--- src/rtl/nq_bus_pkg.sv ---
// Shared types and constants for the memory-bus arbiter slice.
// Latency: n/a (definitions only).
// Backpressure: n/a.
package nq_bus_pkg;

    // Arbiter FSM states; the encoding is exported on dbg_state.
    typedef enum logic [1:0] {
        ST_IDLE   = 2'd0,
        ST_BUSY_F = 2'd1,
        ST_BUSY_D = 2'd2,
        ST_TURN   = 2'd3
    } bus_state_t;

    localparam int DEF_ADDR_W = 16;
    localparam int DEF_DATA_W = 16;

    // Read data returned on a timeout abort; sliced down to DATA_W by users.
    localparam logic [63:0] ERR_RDATA = '1;

endpackage

--- src/rtl/mem_arb_pick.sv ---
// Fixed-priority pick (data over fetch) with a fetch starvation guard.
// Latency: grants are combinational; starvation count updates on the grant edge.
// Backpressure: none; grants are only consumed when grant_stb is high.
module mem_arb_pick #(
    parameter int STARVE_MAX = 4
) (
    input  logic clk,
    input  logic rst_n,
    input  logic fetch_req,
    input  logic data_req,
    input  logic grant_stb,
    output logic grant_data,
    output logic grant_fetch
);

    localparam int              SW    = $clog2(STARVE_MAX + 1);
    localparam logic [SW-1:0]   S_MAX = SW'(STARVE_MAX);

    logic [SW-1:0] r_starve_cnt;
    logic          w_starved;

    assign w_starved   = (r_starve_cnt == S_MAX);
    // Fetch wins when data is absent, or when fetch has lost too many times in a row.
    assign grant_fetch = fetch_req & (~data_req | w_starved);
    assign grant_data  = data_req & ~grant_fetch;

    // Count consecutive arbitrations fetch lost to data; saturate, clear on a fetch win.
    always_ff @(posedge clk or negedge rst_n) begin
        if (!rst_n) begin
            r_starve_cnt <= '0;
        end else if (grant_stb) begin
            if (grant_fetch) begin
                r_starve_cnt <= '0;
            end else if (grant_data && fetch_req && !w_starved) begin
                r_starve_cnt <= r_starve_cnt + SW'(1);
            end
        end
    end

endmodule

--- src/rtl/mem_bus_arbiter.sv ---
// Shares one memory port between fetch and data requesters, with timeout abort.
// Latency: mem_req 1 cycle after a request is sampled in IDLE; done 1 cycle after mem_ready.
// Backpressure: requesters hold req until done; needWait stalls the control unit meanwhile.
module mem_bus_arbiter
    import nq_bus_pkg::*;
#(
    parameter int ADDR_W     = DEF_ADDR_W,
    parameter int DATA_W     = DEF_DATA_W,
    parameter int STARVE_MAX = 4,
    parameter int TIMEOUT    = 255
) (
    input  logic              clk,
    input  logic              rst_n,
    input  logic              fetch_req,
    input  logic [ADDR_W-1:0] fetch_addr,
    output logic [DATA_W-1:0] fetch_rdata,
    output logic              fetch_done,
    input  logic              data_req,
    input  logic              data_we,
    input  logic [ADDR_W-1:0] data_addr,
    input  logic [DATA_W-1:0] data_wdata,
    output logic [DATA_W-1:0] data_rdata,
    output logic              data_done,
    output logic              mem_req,
    output logic              mem_we,
    output logic [ADDR_W-1:0] mem_addr,
    output logic [DATA_W-1:0] mem_wdata,
    input  logic [DATA_W-1:0] mem_rdata,
    input  logic              mem_ready,
    output logic              needWait,
    output logic              bus_err,
    output logic [1:0]        dbg_state
);

    localparam int                TW          = $clog2(TIMEOUT + 1);
    localparam logic [TW-1:0]     TMO_LAST    = TW'(TIMEOUT - 1);
    localparam logic [DATA_W-1:0] L_ERR_RDATA = ERR_RDATA[DATA_W-1:0];

    bus_state_t        r_state, w_state_nxt;
    logic              r_mem_req, w_mem_req_nxt;
    logic              r_mem_we, w_mem_we_nxt;
    logic [ADDR_W-1:0] r_mem_addr, w_mem_addr_nxt;
    logic [DATA_W-1:0] r_mem_wdata, w_mem_wdata_nxt;
    logic [DATA_W-1:0] r_fetch_rdata, w_fetch_rdata_nxt;
    logic [DATA_W-1:0] r_data_rdata, w_data_rdata_nxt;
    logic              r_fetch_done, w_fetch_done_nxt;
    logic              r_data_done, w_data_done_nxt;
    logic              r_bus_err, w_bus_err_nxt;
    logic [TW-1:0]     r_tmo, w_tmo_nxt;
    logic [DATA_W-1:0] w_rsp_data;
    logic              w_grant_data, w_grant_fetch, w_grant_stb;

    mem_arb_pick #(
        .STARVE_MAX (STARVE_MAX)
    ) u_pick (
        .clk         (clk),
        .rst_n       (rst_n),
        .fetch_req   (fetch_req),
        .data_req    (data_req),
        .grant_stb   (w_grant_stb),
        .grant_data  (w_grant_data),
        .grant_fetch (w_grant_fetch)
    );

    // State and registered outputs; async reset drops mem_req mid-transaction.
    always_ff @(posedge clk or negedge rst_n) begin
        if (!rst_n) begin
            r_state       <= ST_IDLE;
            r_mem_req     <= 1'b0;
            r_mem_we      <= 1'b0;
            r_mem_addr    <= '0;
            r_mem_wdata   <= '0;
            r_fetch_rdata <= '0;
            r_data_rdata  <= '0;
            r_fetch_done  <= 1'b0;
            r_data_done   <= 1'b0;
            r_bus_err     <= 1'b0;
            r_tmo         <= '0;
        end else begin
            r_state       <= w_state_nxt;
            r_mem_req     <= w_mem_req_nxt;
            r_mem_we      <= w_mem_we_nxt;
            r_mem_addr    <= w_mem_addr_nxt;
            r_mem_wdata   <= w_mem_wdata_nxt;
            r_fetch_rdata <= w_fetch_rdata_nxt;
            r_data_rdata  <= w_data_rdata_nxt;
            r_fetch_done  <= w_fetch_done_nxt;
            r_data_done   <= w_data_done_nxt;
            r_bus_err     <= w_bus_err_nxt;
            r_tmo         <= w_tmo_nxt;
        end
    end

    // Next-state: grant in IDLE, wait for mem_ready or timeout in BUSY, one turnaround cycle.
    always_comb begin
        w_state_nxt       = r_state;
        w_mem_req_nxt     = r_mem_req;
        w_mem_we_nxt      = r_mem_we;
        w_mem_addr_nxt    = r_mem_addr;
        w_mem_wdata_nxt   = r_mem_wdata;
        w_fetch_rdata_nxt = r_fetch_rdata;
        w_data_rdata_nxt  = r_data_rdata;
        w_fetch_done_nxt  = 1'b0;
        w_data_done_nxt   = 1'b0;
        w_bus_err_nxt     = 1'b0;
        w_tmo_nxt         = r_tmo;
        w_grant_stb       = 1'b0;
        w_rsp_data        = mem_ready ? mem_rdata : L_ERR_RDATA;
        case (r_state)
            ST_IDLE: begin
                if (w_grant_data || w_grant_fetch) begin
                    w_grant_stb   = 1'b1;
                    w_mem_req_nxt = 1'b1;
                    w_tmo_nxt     = '0;
                    if (w_grant_data) begin
                        w_mem_we_nxt    = data_we;
                        w_mem_addr_nxt  = data_addr;
                        w_mem_wdata_nxt = data_wdata;
                        w_state_nxt     = ST_BUSY_D;
                    end else begin
                        w_mem_we_nxt   = 1'b0;
                        w_mem_addr_nxt = fetch_addr;
                        w_state_nxt    = ST_BUSY_F;
                    end
                end
            end
            ST_BUSY_F, ST_BUSY_D: begin
                if (mem_ready || (r_tmo == TMO_LAST)) begin
                    if (r_state == ST_BUSY_F) begin
                        w_fetch_rdata_nxt = w_rsp_data;
                        w_fetch_done_nxt  = 1'b1;
                    end else begin
                        w_data_rdata_nxt = w_rsp_data;
                        w_data_done_nxt  = 1'b1;
                    end
                    w_bus_err_nxt = ~mem_ready;
                    w_mem_req_nxt = 1'b0;
                    w_tmo_nxt     = '0;
                    w_state_nxt   = ST_TURN;
                end else begin
                    w_tmo_nxt = r_tmo + TW'(1);
                end
            end
            ST_TURN: begin
                w_state_nxt = ST_IDLE;
            end
            default: begin
                w_state_nxt = ST_IDLE;
            end
        endcase
    end

    assign fetch_rdata = r_fetch_rdata;
    assign fetch_done  = r_fetch_done;
    assign data_rdata  = r_data_rdata;
    assign data_done   = r_data_done;
    assign mem_req     = r_mem_req;
    assign mem_we      = r_mem_we;
    assign mem_addr    = r_mem_addr;
    assign mem_wdata   = r_mem_wdata;
    assign bus_err     = r_bus_err;
    assign dbg_state   = r_state;
    // Stall while a request is pending and its done pulse has not yet arrived.
    assign needWait    = (fetch_req & ~r_fetch_done) | (data_req & ~r_data_done);

endmodule

--- config.mk ---
export PLATFORM = asap7
export DESIGN_NAME = mem_bus_arbiter
export DESIGN_NICKNAME = d
export VERILOG_FILES = /design/src/rtl/nq_bus_pkg.sv /design/src/rtl/mem_arb_pick.sv /design/src/rtl/mem_bus_arbiter.sv
export SDC_FILE = /design/constraint.sdc
export NUM_CORES = 1
export LEC_CHECK = 0
export BUFFER_PORTS_ARGS = -buffer_cell BUFx4_ASAP7_75t_R
export CORE_UTILIZATION = 53
export CORNER = BC
export CTS_CLUSTER_DIAMETER = 15
export CTS_CLUSTER_SIZE = 16
export DETAILED_ROUTE_END_ITERATION = 10
export PLACE_DENSITY = 0.82
export SKIP_CTS_REPAIR_TIMING = 1
export SYNTH_ARGS = -nofsm -noshare
export SYNTH_HDL_FRONTEND = slang
export SYNTH_HIERARCHICAL = 1
export SYNTH_MINIMUM_KEEP_SIZE = 0
export SYNTH_SLANG_ARGS = --single-unit
--- constraint.sdc ---
# times in ps, capacitances in fF
create_clock -name clk -period 275 [get_ports clk]
set_input_delay 13.75 -clock clk [delete_from_list [all_inputs] [get_ports clk]]
set_output_delay 13.75 -clock clk [all_outputs]
set_load 1 [all_outputs]
Word level (Yosys, flattened, before mapping)
Index checks and enable logic that the tools add are counted.

Bitwise gates (word level): 12. Mux-type cells: 25. Equal/unequal tests: 7. Reductions and logical operators: 17. Add/subtract/negate cells: 2.

Operators with widths (count): $mux W16 (2); $mux W8 (2); $pmux W8 S2 (1); $mux W1 (13); $reduce_and A3 Y1 (4); $add A8 B1 Y8 const B (1); $eq A8 B8 Y1 const B (1); $reduce_and A2 Y1 (4); $mux W2 (3); $mux W3 (2); $not A1 Y1 (6); $pmux W2 S3 (1); $and A1 B1 Y1 (4); $eq A2 B2 Y1 const B (2); $ne A2 B2 Y1 const B (2); $reduce_bool A2 Y1 (2); $add A3 B1 Y3 const B (1); $eq A3 B3 Y1 const B (1); $eq A2 B1 Y1 const B (1); $logic_and A1 B1 Y1 (2); $logic_not A2 Y1 (1); $logic_or A1 B1 Y1 (2); $or A1 B1 Y1 (2); $pmux W1 S2 (1); other kinds (2) (2).

Output and inout bits: 72. Input port bits: 70. Bits in registers: 82. Logic and storage cells: 75.

Longest topological paths before layout
Gate-level depths: netlist of the first run.

Depth in word-level cells: 9. Mapped depth: 11. Mapped depth without buffers: 9.

By module
Netlist of the first run, hierarchy kept.

Modules (own cells, without submodules): mem_bus_arbiter (times used 1, seq. area each 29.947 um2, area each 57.022 um2, cells each 409); mem_arb_pick (times used 1, seq. area each 1.137 um2, area each 2.901 um2, cells each 24).

Worst setup path after synthesis of the first run
Ideal clock, no wire load.

Path type: reg2reg. Start point: register u_pick.r_starve_cnt[2]. End point: register u_pick.r_starve_cnt[2]. Slack: 20.7 ps. Arrival time: 239.6 ps. Buffers on the path: 2. Library setup time: 14.7 ps. Stages on the path, launching flop included: 12. Data required time: 260.3 ps. Period minus slack after synthesis: 254.3 ps. Cells stage by stage: DFFASRHQNx1 -> INVx1 -> AND3x1 -> OA21x2 -> NOR2x1 -> OR2x2 -> BUFx2 -> INVx3 -> BUFx3 -> AND2x2 -> AND5x1 -> OR4x1.

Word-level cells in the longest chain between the ends: 9. Elaborated cells on any way between the ends: 16. Classes of those cells: 1 x add/sub; 1 x eq/ne; 4 x mux; 4 x bitwise; 6 x reduce/logical.

RTL lines: start, declared (RTL line mem_arb_pick.sv:19) `logic [SW-1:0] r_starve_cnt;`; start signal, assigned (RTL line mem_arb_pick.sv:35) `r_starve_cnt <= r_starve_cnt + SW'(1);`; $eq A3 B3 Y1 (*) (RTL line mem_arb_pick.sv:22) `assign w_starved = (r_starve_cnt == S_MAX);`; $or A1 B1 Y1 (*) (RTL line mem_arb_pick.sv:24) `assign grant_fetch = fetch_req & (~data_req | w_starved);`; $and A1 B1 Y1 (*) (RTL line mem_arb_pick.sv:24); net w_grant_fetch (RTL line mem_bus_arbiter.sv:51) `logic w_grant_data, w_grant_fetch, w_grant_stb;`; $not A1 Y1 (RTL line mem_arb_pick.sv:25) `assign grant_data = data_req & ~grant_fetch;`; $and A1 B1 Y1 (RTL line mem_arb_pick.sv:25); $logic_or A1 B1 Y1 (*) (RTL line mem_bus_arbiter.sv:111) `if (w_grant_data || w_grant_fetch) begin`; $mux W1 (*) (RTL line mem_bus_arbiter.sv:111); $mux W1 (*) (RTL line mem_bus_arbiter.sv:109) `case (r_state)`; net w_grant_stb (RTL line mem_bus_arbiter.sv:51); $reduce_and A2 Y1 (no line) (*).

Mark *: on every way through the listed nets, which the timed path passes. The rest lies on a longest branch. The select of a mux whose other input is x is not followed. A chain may end at the register's enable or synchronous reset.

Worst setup path after layout of the first run
Start point: register u_pick.r_starve_cnt[2]. End point: register r_mem_addr[14], in the netlist mem_addr[14].

Word-level cells in the longest chain between the ends: 7. Elaborated cells on any way between the ends: 8. Classes of those cells: 1 x eq/ne; 1 x mux; 4 x bitwise; 2 x reduce/logical.

RTL lines: $eq A3 B3 Y1 (*) (RTL line mem_arb_pick.sv:22); $or A1 B1 Y1 (*) (RTL line mem_arb_pick.sv:24); $and A1 B1 Y1 (*) (RTL line mem_arb_pick.sv:24); $not A1 Y1 (*) (RTL line mem_arb_pick.sv:25); $and A1 B1 Y1 (*) (RTL line mem_arb_pick.sv:25); net w_grant_data (RTL line mem_bus_arbiter.sv:51); $logic_or A1 B1 Y1 (RTL line mem_bus_arbiter.sv:111); $reduce_and A2 Y1 (no line); end signal, assigned (RTL line mem_bus_arbiter.sv:83) `r_mem_addr <= w_mem_addr_nxt;`; end, declared (RTL line mem_bus_arbiter.sv:42) `logic [ADDR_W-1:0] r_mem_addr, w_mem_addr_nxt;`.

Mark *: on every way through the listed nets, which the timed path passes. The rest lies on a longest branch.

==> run metrics, run 1 <==
signed area change from the synthesized netlist to the final layout 43.67%; total internal power 0.001475 W; DP Worst Slack 46.48 ps; count of pins on the block boundary 142; cell at the slowest stage of the critical path DFFASRHQNx1; M3 track demand over resource 19.15%; reported net switching power 0.0007901 W; number of clock sinks seen by CTS 82; flip-flop and latch count after synthesis 82; Final period util 88.61%; area inside the core boundary 111.5 um2; final net count 803; vias post-DR 4901; count of inserted antenna diode cells 0; detailed-route wire length 1.340 mm; worst-case clock buffer depth 2; synthesized netlist cell count 433; Largest stage delay, worst path 50 ps; detailed placer's ending HPWL 961.1 um; fraction of registers with async set/reset 100.0%; number of DRC markers in iteration 0 107; Worst Max-Slew Pin Slew 161.2 ps; final count of negative-setup-slack endpoints 0; Max Clock Freq 4104 MHz; sequential element share of the synthesized area 51.87%; floorplan die width 12.63 um; number of global-route vias before repair 4242; worst hold slack after final layout -2.162 ps; Final Hold Fails 6; area of the multi-input gates 21.56 um2; minimum period implied by the final worst setup slack 243.7 ps; proportion of power drawn by combinational gates 48.2%; number of max-slew violations in the final report 0; initial standard-cell utilization of the core 53.77%; total clock buffers created by CTS 9; wire length of the first global-routing pass 2.038 mm; final cell count without fillers 814; largest net degree at the start of global routing 83; H-tree levels 3; clock insertion delay at the later pin of the skew report 46 ps; DRC violation count after routing 0; cell count after placement 715; Maximum Capacitance Violations 0; endpoint arrival time on the critical path 278 ps; overall die height 12.63 um; Setup Skew 3.991 ps; mean number of vias per cell 6.021; proportion of power drawn by the clock network 12.0%; worst setup margin 31.32 ps; Synth area leaders DFFASRHQNx1 52%, AOI21x1 9.5%, INVx1 8.2%; # port buffers 141; M2 layer usage reported by global route 21.08%; overall track demand over capacity in global routing 9.615%; setup repair after global routing missed its margin false; Slew Limit Headroom 49.63%; Buf+Inv Stages, Crit Path 4; Congestion Overflow GR 0; cells traversed along the worst timing path INVx1 -> AND3x1 -> AOI21x1 -> INVx1 -> BUFx3 -> NAND2x1 -> OA211x2 -> BUFx2 -> AOI21x1; Setup Crit Path Kind reg -> reg; Ys Warns 33; detailed-routing iteration count for the pre-antenna-repair pass 4; required time of the critical path 309 ps; Static Leakage 44.42 nW; final weighted congestion of routability-driven global placement 0.5343; worst hold path type in -> async; violated checks hold timing; Clock transition at path regs 28 ps; prevailing post-synth register cell DFFASRHQNx1; Post-DRT Antenna Nets 0; CP Capture Type flop; clock tree from TritonCTS built; fillers 521; finished layout cell area 86.09 um2; power density over the cells 26310 mW/mm2; root buffer cell BUFx2; number of different library cells in the post-synthesis netlist 31; result of the run finished with violations; maximum net fanout on the critical path 32; Avg Inst Size Synth 0.1384 um2; highest ir drop seen on vdd 12.59 mV; most repeated cell in the gate-level netlist after synthesis INVx1; proportion of netlist area held by the largest area contributor 51.87%; die area 159.6 um2; kind of cell adding the most delay to the critical path buffers and inverters; DP Area 78.35 um2; Core Rows 39; share of layout cells above drive strength 1 39.27%; M4 Usage GRT 3.256%; Switching Share 34.87%; area occupied by registers 31.08 um2; Seq pwr share 39.8%; total negative slack 0 ps; cell type contributing the most total cell area after synthesis DFFASRHQNx1; global-route layer with the greatest usage M2; post-detailed-route wirelength per cell 1.646 um; Startpoint Class flop; Netlist Area Pre-Place 59.92 um2; leading cell types by count after synthesis 113 x INVx1, 82 x DFFASRHQNx1, 49 x AOI21x1, 40 x AND3x1, 23 x AO21x1
final timing paths:
check | start | to | slack [ps] | cells past startpoint
max | u_pick/r_starve_cnt[2] | mem_addr[14] | 31 | 9
min | rst_n | mem_wdata[4] | -2 | 2
max reg2reg | u_pick/r_starve_cnt[2] | mem_addr[14] | 31 | 9
min reg2reg | fetch_rdata[9] | fetch_rdata[9] | 40 | 1
max in group asynchronous | rst_n | mem_wdata[14] | 226 | 3
min in group clk | data_wdata[9] | mem_wdata[9] | 5 | 4
per-layer routing:
layer  wire, um  vias up
M4          114       88
M7            0        -
M2          463     2619
M1            -     1874
M5           72        0
M6            0        0
M3          689      320
power by group through the flow:
stage               clock network (W)  registers, W  logic [W]
floorplan                           0      0.000879   0.000671
global placement                    0      0.000912    0.00104
detailed placement                  0      0.000917    0.00105
CTS                          0.000274      0.000902    0.00105
global route                 0.000286      0.000916    0.00114
finish                       0.000272      0.000902    0.00109
placed cells by master, fill, tap and decap left out, drive strengths merged:
master,count
AND5,1
OA21,4
AND4,2
AO21,23
OA211,21
INV,115
AO22,1
OR5,1
XNOR2,1
DFFASRHQN,82
OAI21,6
AO211,1
AOI21,49
BUF,244
AO221,1
NAND2,22
OR2,4
XOR2,1
AO32,1
AND3,40
NOR2,19
OR3,6
OR4,2
AND2,7
TIEHI,82
registers in the layout (all words and copies together), names as in the netlist, 2 cells and up:
signal,flops
u_pick/r_starve_cnt,3
mem_wdata,16
mem_addr,16
dbg_state,2
data_rdata,16
r_tmo,8
fetch_rdata,16
kinds of logic (layout without fill, tap and decap cells):
family	Yosys count	in the layout	share of synthesized area, %
flops	82	82	51.87
compound gates	107	107	19.88
xor+xnor	2	2	0.5353
simple gates	104	104	15.57
other cells	2	82	0.1460
buf+inv	136	359	12.00
layout make-up:
type / instances / share of cell area [%]
Clock inverter: 1 / 0.08467
Tap cell: 78 / 2.642
Clock buffer: 13 / 1.710
Inverter: 114 / 5.826
Timing Repair Buffer: 231 / 24.42
Sequential cell: 82 / 36.11
Tie cell: 82 / 4.166
Multi-Input combinational cell: 213 / 25.05
metrics by stage:
step / util, % / total power (W)
5_1_grt: 77.25 / 0.002344
2_1_floorplan: - / 0.001550
6_report: 77.25 / 0.002265
3_3_place_gp: 70.30 / 0.001947
4_1_cts: 71.69 / 0.002229
3_5_place_dp: 70.30 / 0.001967
No activity file was read; power rests on OpenSTA's default activity.
==> run 2, diff against run 1 <==
--- a/config.mk
+++ b/config.mk
@@ -6,6 +6,7 @@
 export NUM_CORES = 1
 export LEC_CHECK = 0
 export BUFFER_PORTS_ARGS = -buffer_cell BUFx4_ASAP7_75t_R
+export CORE_ASPECT_RATIO = 0.9
 export CORE_UTILIZATION = 53
 export CORNER = BC
 export CTS_CLUSTER_DIAMETER = 15
==> run 2 against run 1 <==
The flow still finishes with violations (hold timing). Sequential share of layout area about the same. Flip-flop and latch count unchanged. Combinational power about the same. Critical endpoint is now u_pick/r_starve_cnt[2]. Largest power group unchanged.
==> run metrics, run 2 (synthesis gave the netlist of run 1 again) <==
clock tree from TritonCTS built; initial standard-cell utilization of the core 53.66%; wire length of the first global-routing pass 2.091 mm; Core Rows 37; share of layout cells above drive strength 1 39.18%; final weighted congestion of routability-driven global placement 0.5432; cells traversed along the worst timing path INVx1 -> AND3x1 -> OA21x2 -> NOR2x1 -> OR2x2 -> INVx3 -> AND2x2 -> AND5x1 -> OR4x1; overall track demand over capacity in global routing 9.928%; count of inserted antenna diode cells 0; detailed-routing iteration count for the pre-antenna-repair pass 4; Worst Max-Slew Pin Slew 169.1 ps; detailed placer's ending HPWL 965.1 um; leading cell types in the layout, fill and taps excluded 150 x BUFx4, 113 x INVx1, 84 x BUFx2, 82 x DFFASRHQNx1, 82 x TIEHIx1; DP Area 78.24 um2; Buf+Inv Stages, Crit Path 2; Final Hold Fails 4; fillers 558; CP Capture Type flop; number of DRC markers in iteration 0 133; highest ir drop seen on vdd 12.80 mV; minimum period implied by the final worst setup slack 239.7 ps; Max Clock Freq 4172 MHz; signed area change from the synthesized netlist to the final layout 43.53%; DRC violation count after routing 0; kind of cell adding the most delay to the critical path simple AND/OR/NAND/NOR gates; final net count 801; Maximum Capacitance Violations 0; total negative slack 0 ps; finished layout cell area 86.01 um2; setup repair after global routing missed its margin false; count of pins on the block boundary 142; worst hold path type in -> async; # port buffers 141; overall die height 12.09 um; RR Startpoint u_pick/r_starve_cnt[2]; Setup Skew 3.446 ps; total clock buffers created by CTS 9; number of global-route vias before repair 4541; Largest stage delay, worst path 48 ps; area inside the core boundary 111.7 um2; Setup Crit Path Kind reg -> reg; power density over the cells 26620 mW/mm2; endpoint arrival time on the critical path 275 ps; Static Leakage 44.51 nW; required time of the critical path 310 ps; Startpoint Class flop; clock insertion delay at the later pin of the skew report 47 ps; number of clock sinks seen by CTS 82; maximum net fanout on the critical path 20; Congestion Overflow GR 0; post-detailed-route wirelength per cell 1.666 um; worst reg-to-reg path cell count 9; worst hold slack after final layout -4.601 ps; most frequent standard cell in the layout excluding fill and tap cells BUFx4; floorplan die width 13.21 um; vias post-DR 4876; Clock transition at path regs 20 ps; cell at the slowest stage of the critical path DFFASRHQNx1; Final period util 87.16%; detailed-route wire length 1.348 mm; result of the run finished with violations; Tot Pwr 0.002289 W; capture instance of the worst register-to-register path u_pick/r_starve_cnt[2]; final count of negative-setup-slack endpoints 0; H-tree levels 3; worst reg2reg setup slack 35 ps; largest net degree at the start of global routing 83; number of max-slew violations in the final report 0; worst-case clock buffer depth 2; mean number of vias per cell 6.027; root buffer cell BUFx4; violated checks hold timing; Slew Limit Headroom 47.15%; Post-DRT Antenna Nets 0; die area 159.6 um2; Final Util 77.02%
## run 2: cell types whose count changed in the layout (fill, tap and decap cells not counted)
cell / previous run / this run
BUFx8: 2 / 0
BUFx4: 141 / 150
INVx4: 0 / 1
INVx5: 0 / 1
BUFx2: 94 / 84
## run 2: power breakdown
group / switching (W) / internal, W
registers: 0.000175 / 0.000730
logic: 0.000472 / 0.000619
clock network: 0.000155 / 0.000139
## run 2: worst max path at each step
stage               slack (ps)                    from                      to  cells past startpoint
finish                      35  u_pick/r_starve_cnt[2]  u_pick/r_starve_cnt[2]                      9
global route                32  u_pick/r_starve_cnt[2]            mem_addr[14]                      9
CTS                         42  u_pick/r_starve_cnt[2]  u_pick/r_starve_cnt[2]                      9
detailed placement          44  u_pick/r_starve_cnt[2]  u_pick/r_starve_cnt[2]                      9
global placement            50  u_pick/r_starve_cnt[2]  u_pick/r_starve_cnt[2]                      9
floorplan                   21  u_pick/r_starve_cnt[2]  u_pick/r_starve_cnt[2]                     11
## run 2: cell type report
cell class	count	area (um2)	share of cell area, %
flip-flops and latches	82	31.08	36.14
multi-input cells	213	21.56	25.07
repair buffers	229	20.88	24.28
inverters	114	5.016	5.831
tie cells	82	3.587	4.170
well taps	74	2.158	2.509
clock buffers	12	1.458	1.695
clock inverters	3	0.2624	0.3051
## run 2: metal layers
layer	track usage [%]	share of wire, %	vias up	wire length [um]
M1	-	-	1871	-
M2	21.06	32	2536	426
M3	19.64	52	364	700
M4	3.622	10	105	141
M5	4.869	5.9	0	79
M6	0	0	0	0
M7	0	0	-	0
## run 2: per-stage QoR
| stage | std cells | worst slack [ps] |
|---|---|---|
| 2_1_floorplan | 513 | 20.73 |
| 3_3_place_gp | 711 | 49.57 |
| 3_5_place_dp | 711 | 43.53 |
| 4_1_cts | 726 | 41.94 |
| 5_1_grt | 809 | 32.20 |
| 6_report | 809 | 35.31 |
## run 2: worst register-to-register path, stage by stage, from the launching register on
cell         delay (ps)
DFFASRHQNx1          48
INVx1                17
AND3x1               24
OA21x2               20
NOR2x1               12
OR2x2                23
INVx3                14
AND2x2               27
AND5x1               30
OR4x1                14
==> run 3, diff against run 2 <==
--- a/config.mk
+++ b/config.mk
@@ -5,15 +5,17 @@
 export SDC_FILE = /design/constraint.sdc
 export NUM_CORES = 1
 export LEC_CHECK = 0
+export ABC_AREA = 1
 export BUFFER_PORTS_ARGS = -buffer_cell BUFx4_ASAP7_75t_R
 export CORE_ASPECT_RATIO = 0.9
-export CORE_UTILIZATION = 53
+export CORE_UTILIZATION = 54
 export CORNER = BC
 export CTS_CLUSTER_DIAMETER = 15
 export CTS_CLUSTER_SIZE = 16
 export DETAILED_ROUTE_END_ITERATION = 10
-export PLACE_DENSITY = 0.82
+export PLACE_DENSITY = 0.83
 export SKIP_CTS_REPAIR_TIMING = 1
+export SLEW_MARGIN = 15
 export SYNTH_ARGS = -nofsm -noshare
 export SYNTH_HDL_FRONTEND = slang
 export SYNTH_HIERARCHICAL = 1
==> run 3 against run 2 <==
The run now ends clean. Synthesized cell count rose by 8.8%. Power decreased by 2.6%. Combinational power is essentially flat. Critical path depth is 2 lower. First-iteration DRC count is 58% lower. Count of clock-buffer cells in the layout is 3 lower. Core utilization fell by 0.77 points. Cell count rose by 0.74%. Worst hold slack improved by 6.4 ps. Global-route usage is 0.35 points lower. Die area up 4.2%. Cell area rose by 1.4%. Critical path type unchanged.
==> run metrics, run 3 <==
result of the run finished clean; highest ir drop seen on vdd 6.451 mV; most repeated cell in the gate-level netlist after synthesis INVx1; final count of negative-setup-slack endpoints 0; required time of the critical path 311 ps; area inside the core boundary 114.4 um2; minimum period implied by the final worst setup slack 230.7 ps; # port buffers 141; Setup Crit Path Kind reg -> reg; final weighted congestion of routability-driven global placement 0.5490; Clock transition at path regs 20 ps; Static Leakage 42.55 nW; DP Worst Slack 51.13 ps; floorplan die width 13.49 um; Ys Warns 33; Maximum Capacitance Violations 0; Post-DRT Antenna Nets 0; leading cell types in the layout, fill and taps excluded 150 x BUFx4, 112 x INVx1, 82 x DFFASRHQNx1, 82 x TIEHIx1, 61 x NOR2x1; final net count 808; DP Area 81.74 um2; worst-case clock buffer depth 2; setup repair after global routing missed its margin false; total negative slack 0 ps; number of different library cells in the post-synthesis netlist 32; cell at the slowest stage of the critical path DFFASRHQNx1; detailed-route wire length 1.325 mm; Worst Max-Slew Pin Slew 157.7 ps; overall die height 12.34 um; Avg Inst Size Synth 0.1361 um2; count of pins on the block boundary 142; worst hold path type in -> reg; clock tree from TritonCTS built; number of clock sinks seen by CTS 82; most frequent standard cell in the layout excluding fill and tap cells BUFx4; detailed placer's ending HPWL 962.6 um; maximum net fanout on the critical path 33; number of global-route vias before repair 4549; Largest stage delay, worst path 62 ps; worst setup margin 44.34 ps; mean number of vias per cell 5.849; cell type contributing the most total cell area after synthesis DFFASRHQNx1; synthesized netlist cell count 471; flip-flop and latch count after synthesis 82; prevailing post-synth register cell DFFASRHQNx1; Netlist Area Pre-Place 64.11 um2; endpoint arrival time on the critical path 267 ps; Final period util 83.88%; share of layout cells above drive strength 1 33.33%; clock insertion delay at the later pin of the skew report 48 ps; detailed-routing iteration count for the pre-antenna-repair pass 4; Final Hold Fails 0; count of inserted antenna diode cells 0; initial standard-cell utilization of the core 56.06%; overall track demand over capacity in global routing 9.580%; Synth area leaders DFFASRHQNx1 48%, NOR2x1 8.3%, INVx1 7.6%; largest net degree at the start of global routing 83; total clock buffers created by CTS 9; fraction of registers with async set/reset 100.0%; kind of cell adding the most delay to the critical path flip-flops; Setup Skew 2.885 ps; leading cell types by count after synthesis 112 x INVx1, 82 x DFFASRHQNx1, 61 x NOR2x1, 50 x AO21x1, 41 x AOI21x1; finished layout cell area 87.20 um2; H-tree levels 3; number of DRC markers in iteration 0 56; die area 166.4 um2; wire length of the first global-routing pass 2.041 mm; Buf+Inv Stages, Crit Path 1; vias post-DR 4767; sequential element share of the synthesized area 48.49%; number of max-slew violations in the final report 0; power density over the cells 25580 mW/mm2; Congestion Overflow GR 0; cells traversed along the worst timing path NAND3x2 -> OA21x2 -> BUFx3 -> NOR2x1 -> AO21x1 -> NOR2x1 -> AO21x1; Startpoint Class flop; signed area change from the synthesized netlist to the final layout 36.03%; proportion of netlist area held by the largest area contributor 48.49%; CP Capture Type flop; Core Rows 37; post-detailed-route wirelength per cell 1.626 um; Max Clock Freq 4335 MHz; Slew Limit Headroom 50.71%; root buffer cell BUFx4; DRC violation count after routing 0
[run 3: final cells by class]
cell class	instances	area (um2)
Clock inverter	5	0.3937
Clock buffer	9	0.9185
Multi-Input combinational cell	240	24.58
Sequential cell	82	31.08
Fill cell	571	27.16
Inverter	123	5.759
Timing Repair Buffer	200	18.72
Tie cell	82	3.587
Tap cell	74	2.158
[run 3: worst paths after layout]
| check | startpoint | endpoint | slack (ps) | cells after the start |
|---|---|---|---|---|
| worst max-delay path | u_pick/r_starve_cnt[1] | mem_addr[2] | 44 | 7 |
| worst min-delay path | fetch_addr[11] | mem_addr[11] | 2 | 5 |
| worst max register to register | u_pick/r_starve_cnt[1] | mem_addr[2] | 44 | 7 |
| worst min register to register | fetch_rdata[6] | fetch_rdata[6] | 39 | 1 |
| max in group asynchronous | rst_n | mem_addr[13] | 234 | 2 |
| min in group asynchronous | rst_n | r_tmo[2] | 3 | 2 |
[run 3: cells by family (layout without fill, tap and decap cells)]
group | Yosys count | count (layout) | share of synthesized area [%]
XOR/XNOR | 8 | 8 | 2.024
other | 2 | 82 | 0.1365
flip-flops | 82 | 82 | 48.49
AND/OR/NAND/NOR | 125 | 125 | 18.92
AO/OA/AOI/OAI | 107 | 107 | 17.40
buffers and inverters | 147 | 337 | 13.03
[run 3: per-stage QoR]
step / total power [W] / util (%) / hold slack [ps] / cells
floorplan: 0.001588 / - / -3.154 / 551
global placement: 0.001962 / 71.47 / 34.10 / 744
detailed placement: 0.001980 / 71.47 / 34.23 / 744
CTS: 0.002217 / 72.62 / -19.08 / 758
global route: 0.002310 / 76.25 / 0.09483 / 815
finish: 0.002231 / 76.25 / 1.809 / 815
[run 3: where the power goes]
group	switching (W)	internal, W	total [W]
Clock	0.000156	0.0000888	0.000245
Combinational	0.000521	0.000585	0.00111
Sequential	0.000160	0.000720	0.000880
[run 3: tightest hold or removal path: stages]
cell and delay, ps:
BUFx4 16, NOR2x1 6, AO21x1 10, NOR2x1 6, AO21x1 12
[run 3: layer usage]
layer | vias up | wire (um) | track usage, %
M7 | - | 0 | 0
M1 | 1866 | - | -
M5 | 0 | 74 | 3.472
M6 | 0 | 0 | 0
M3 | 301 | 678 | 19.70
M4 | 88 | 129 | 3.815
M2 | 2512 | 442 | 20.17
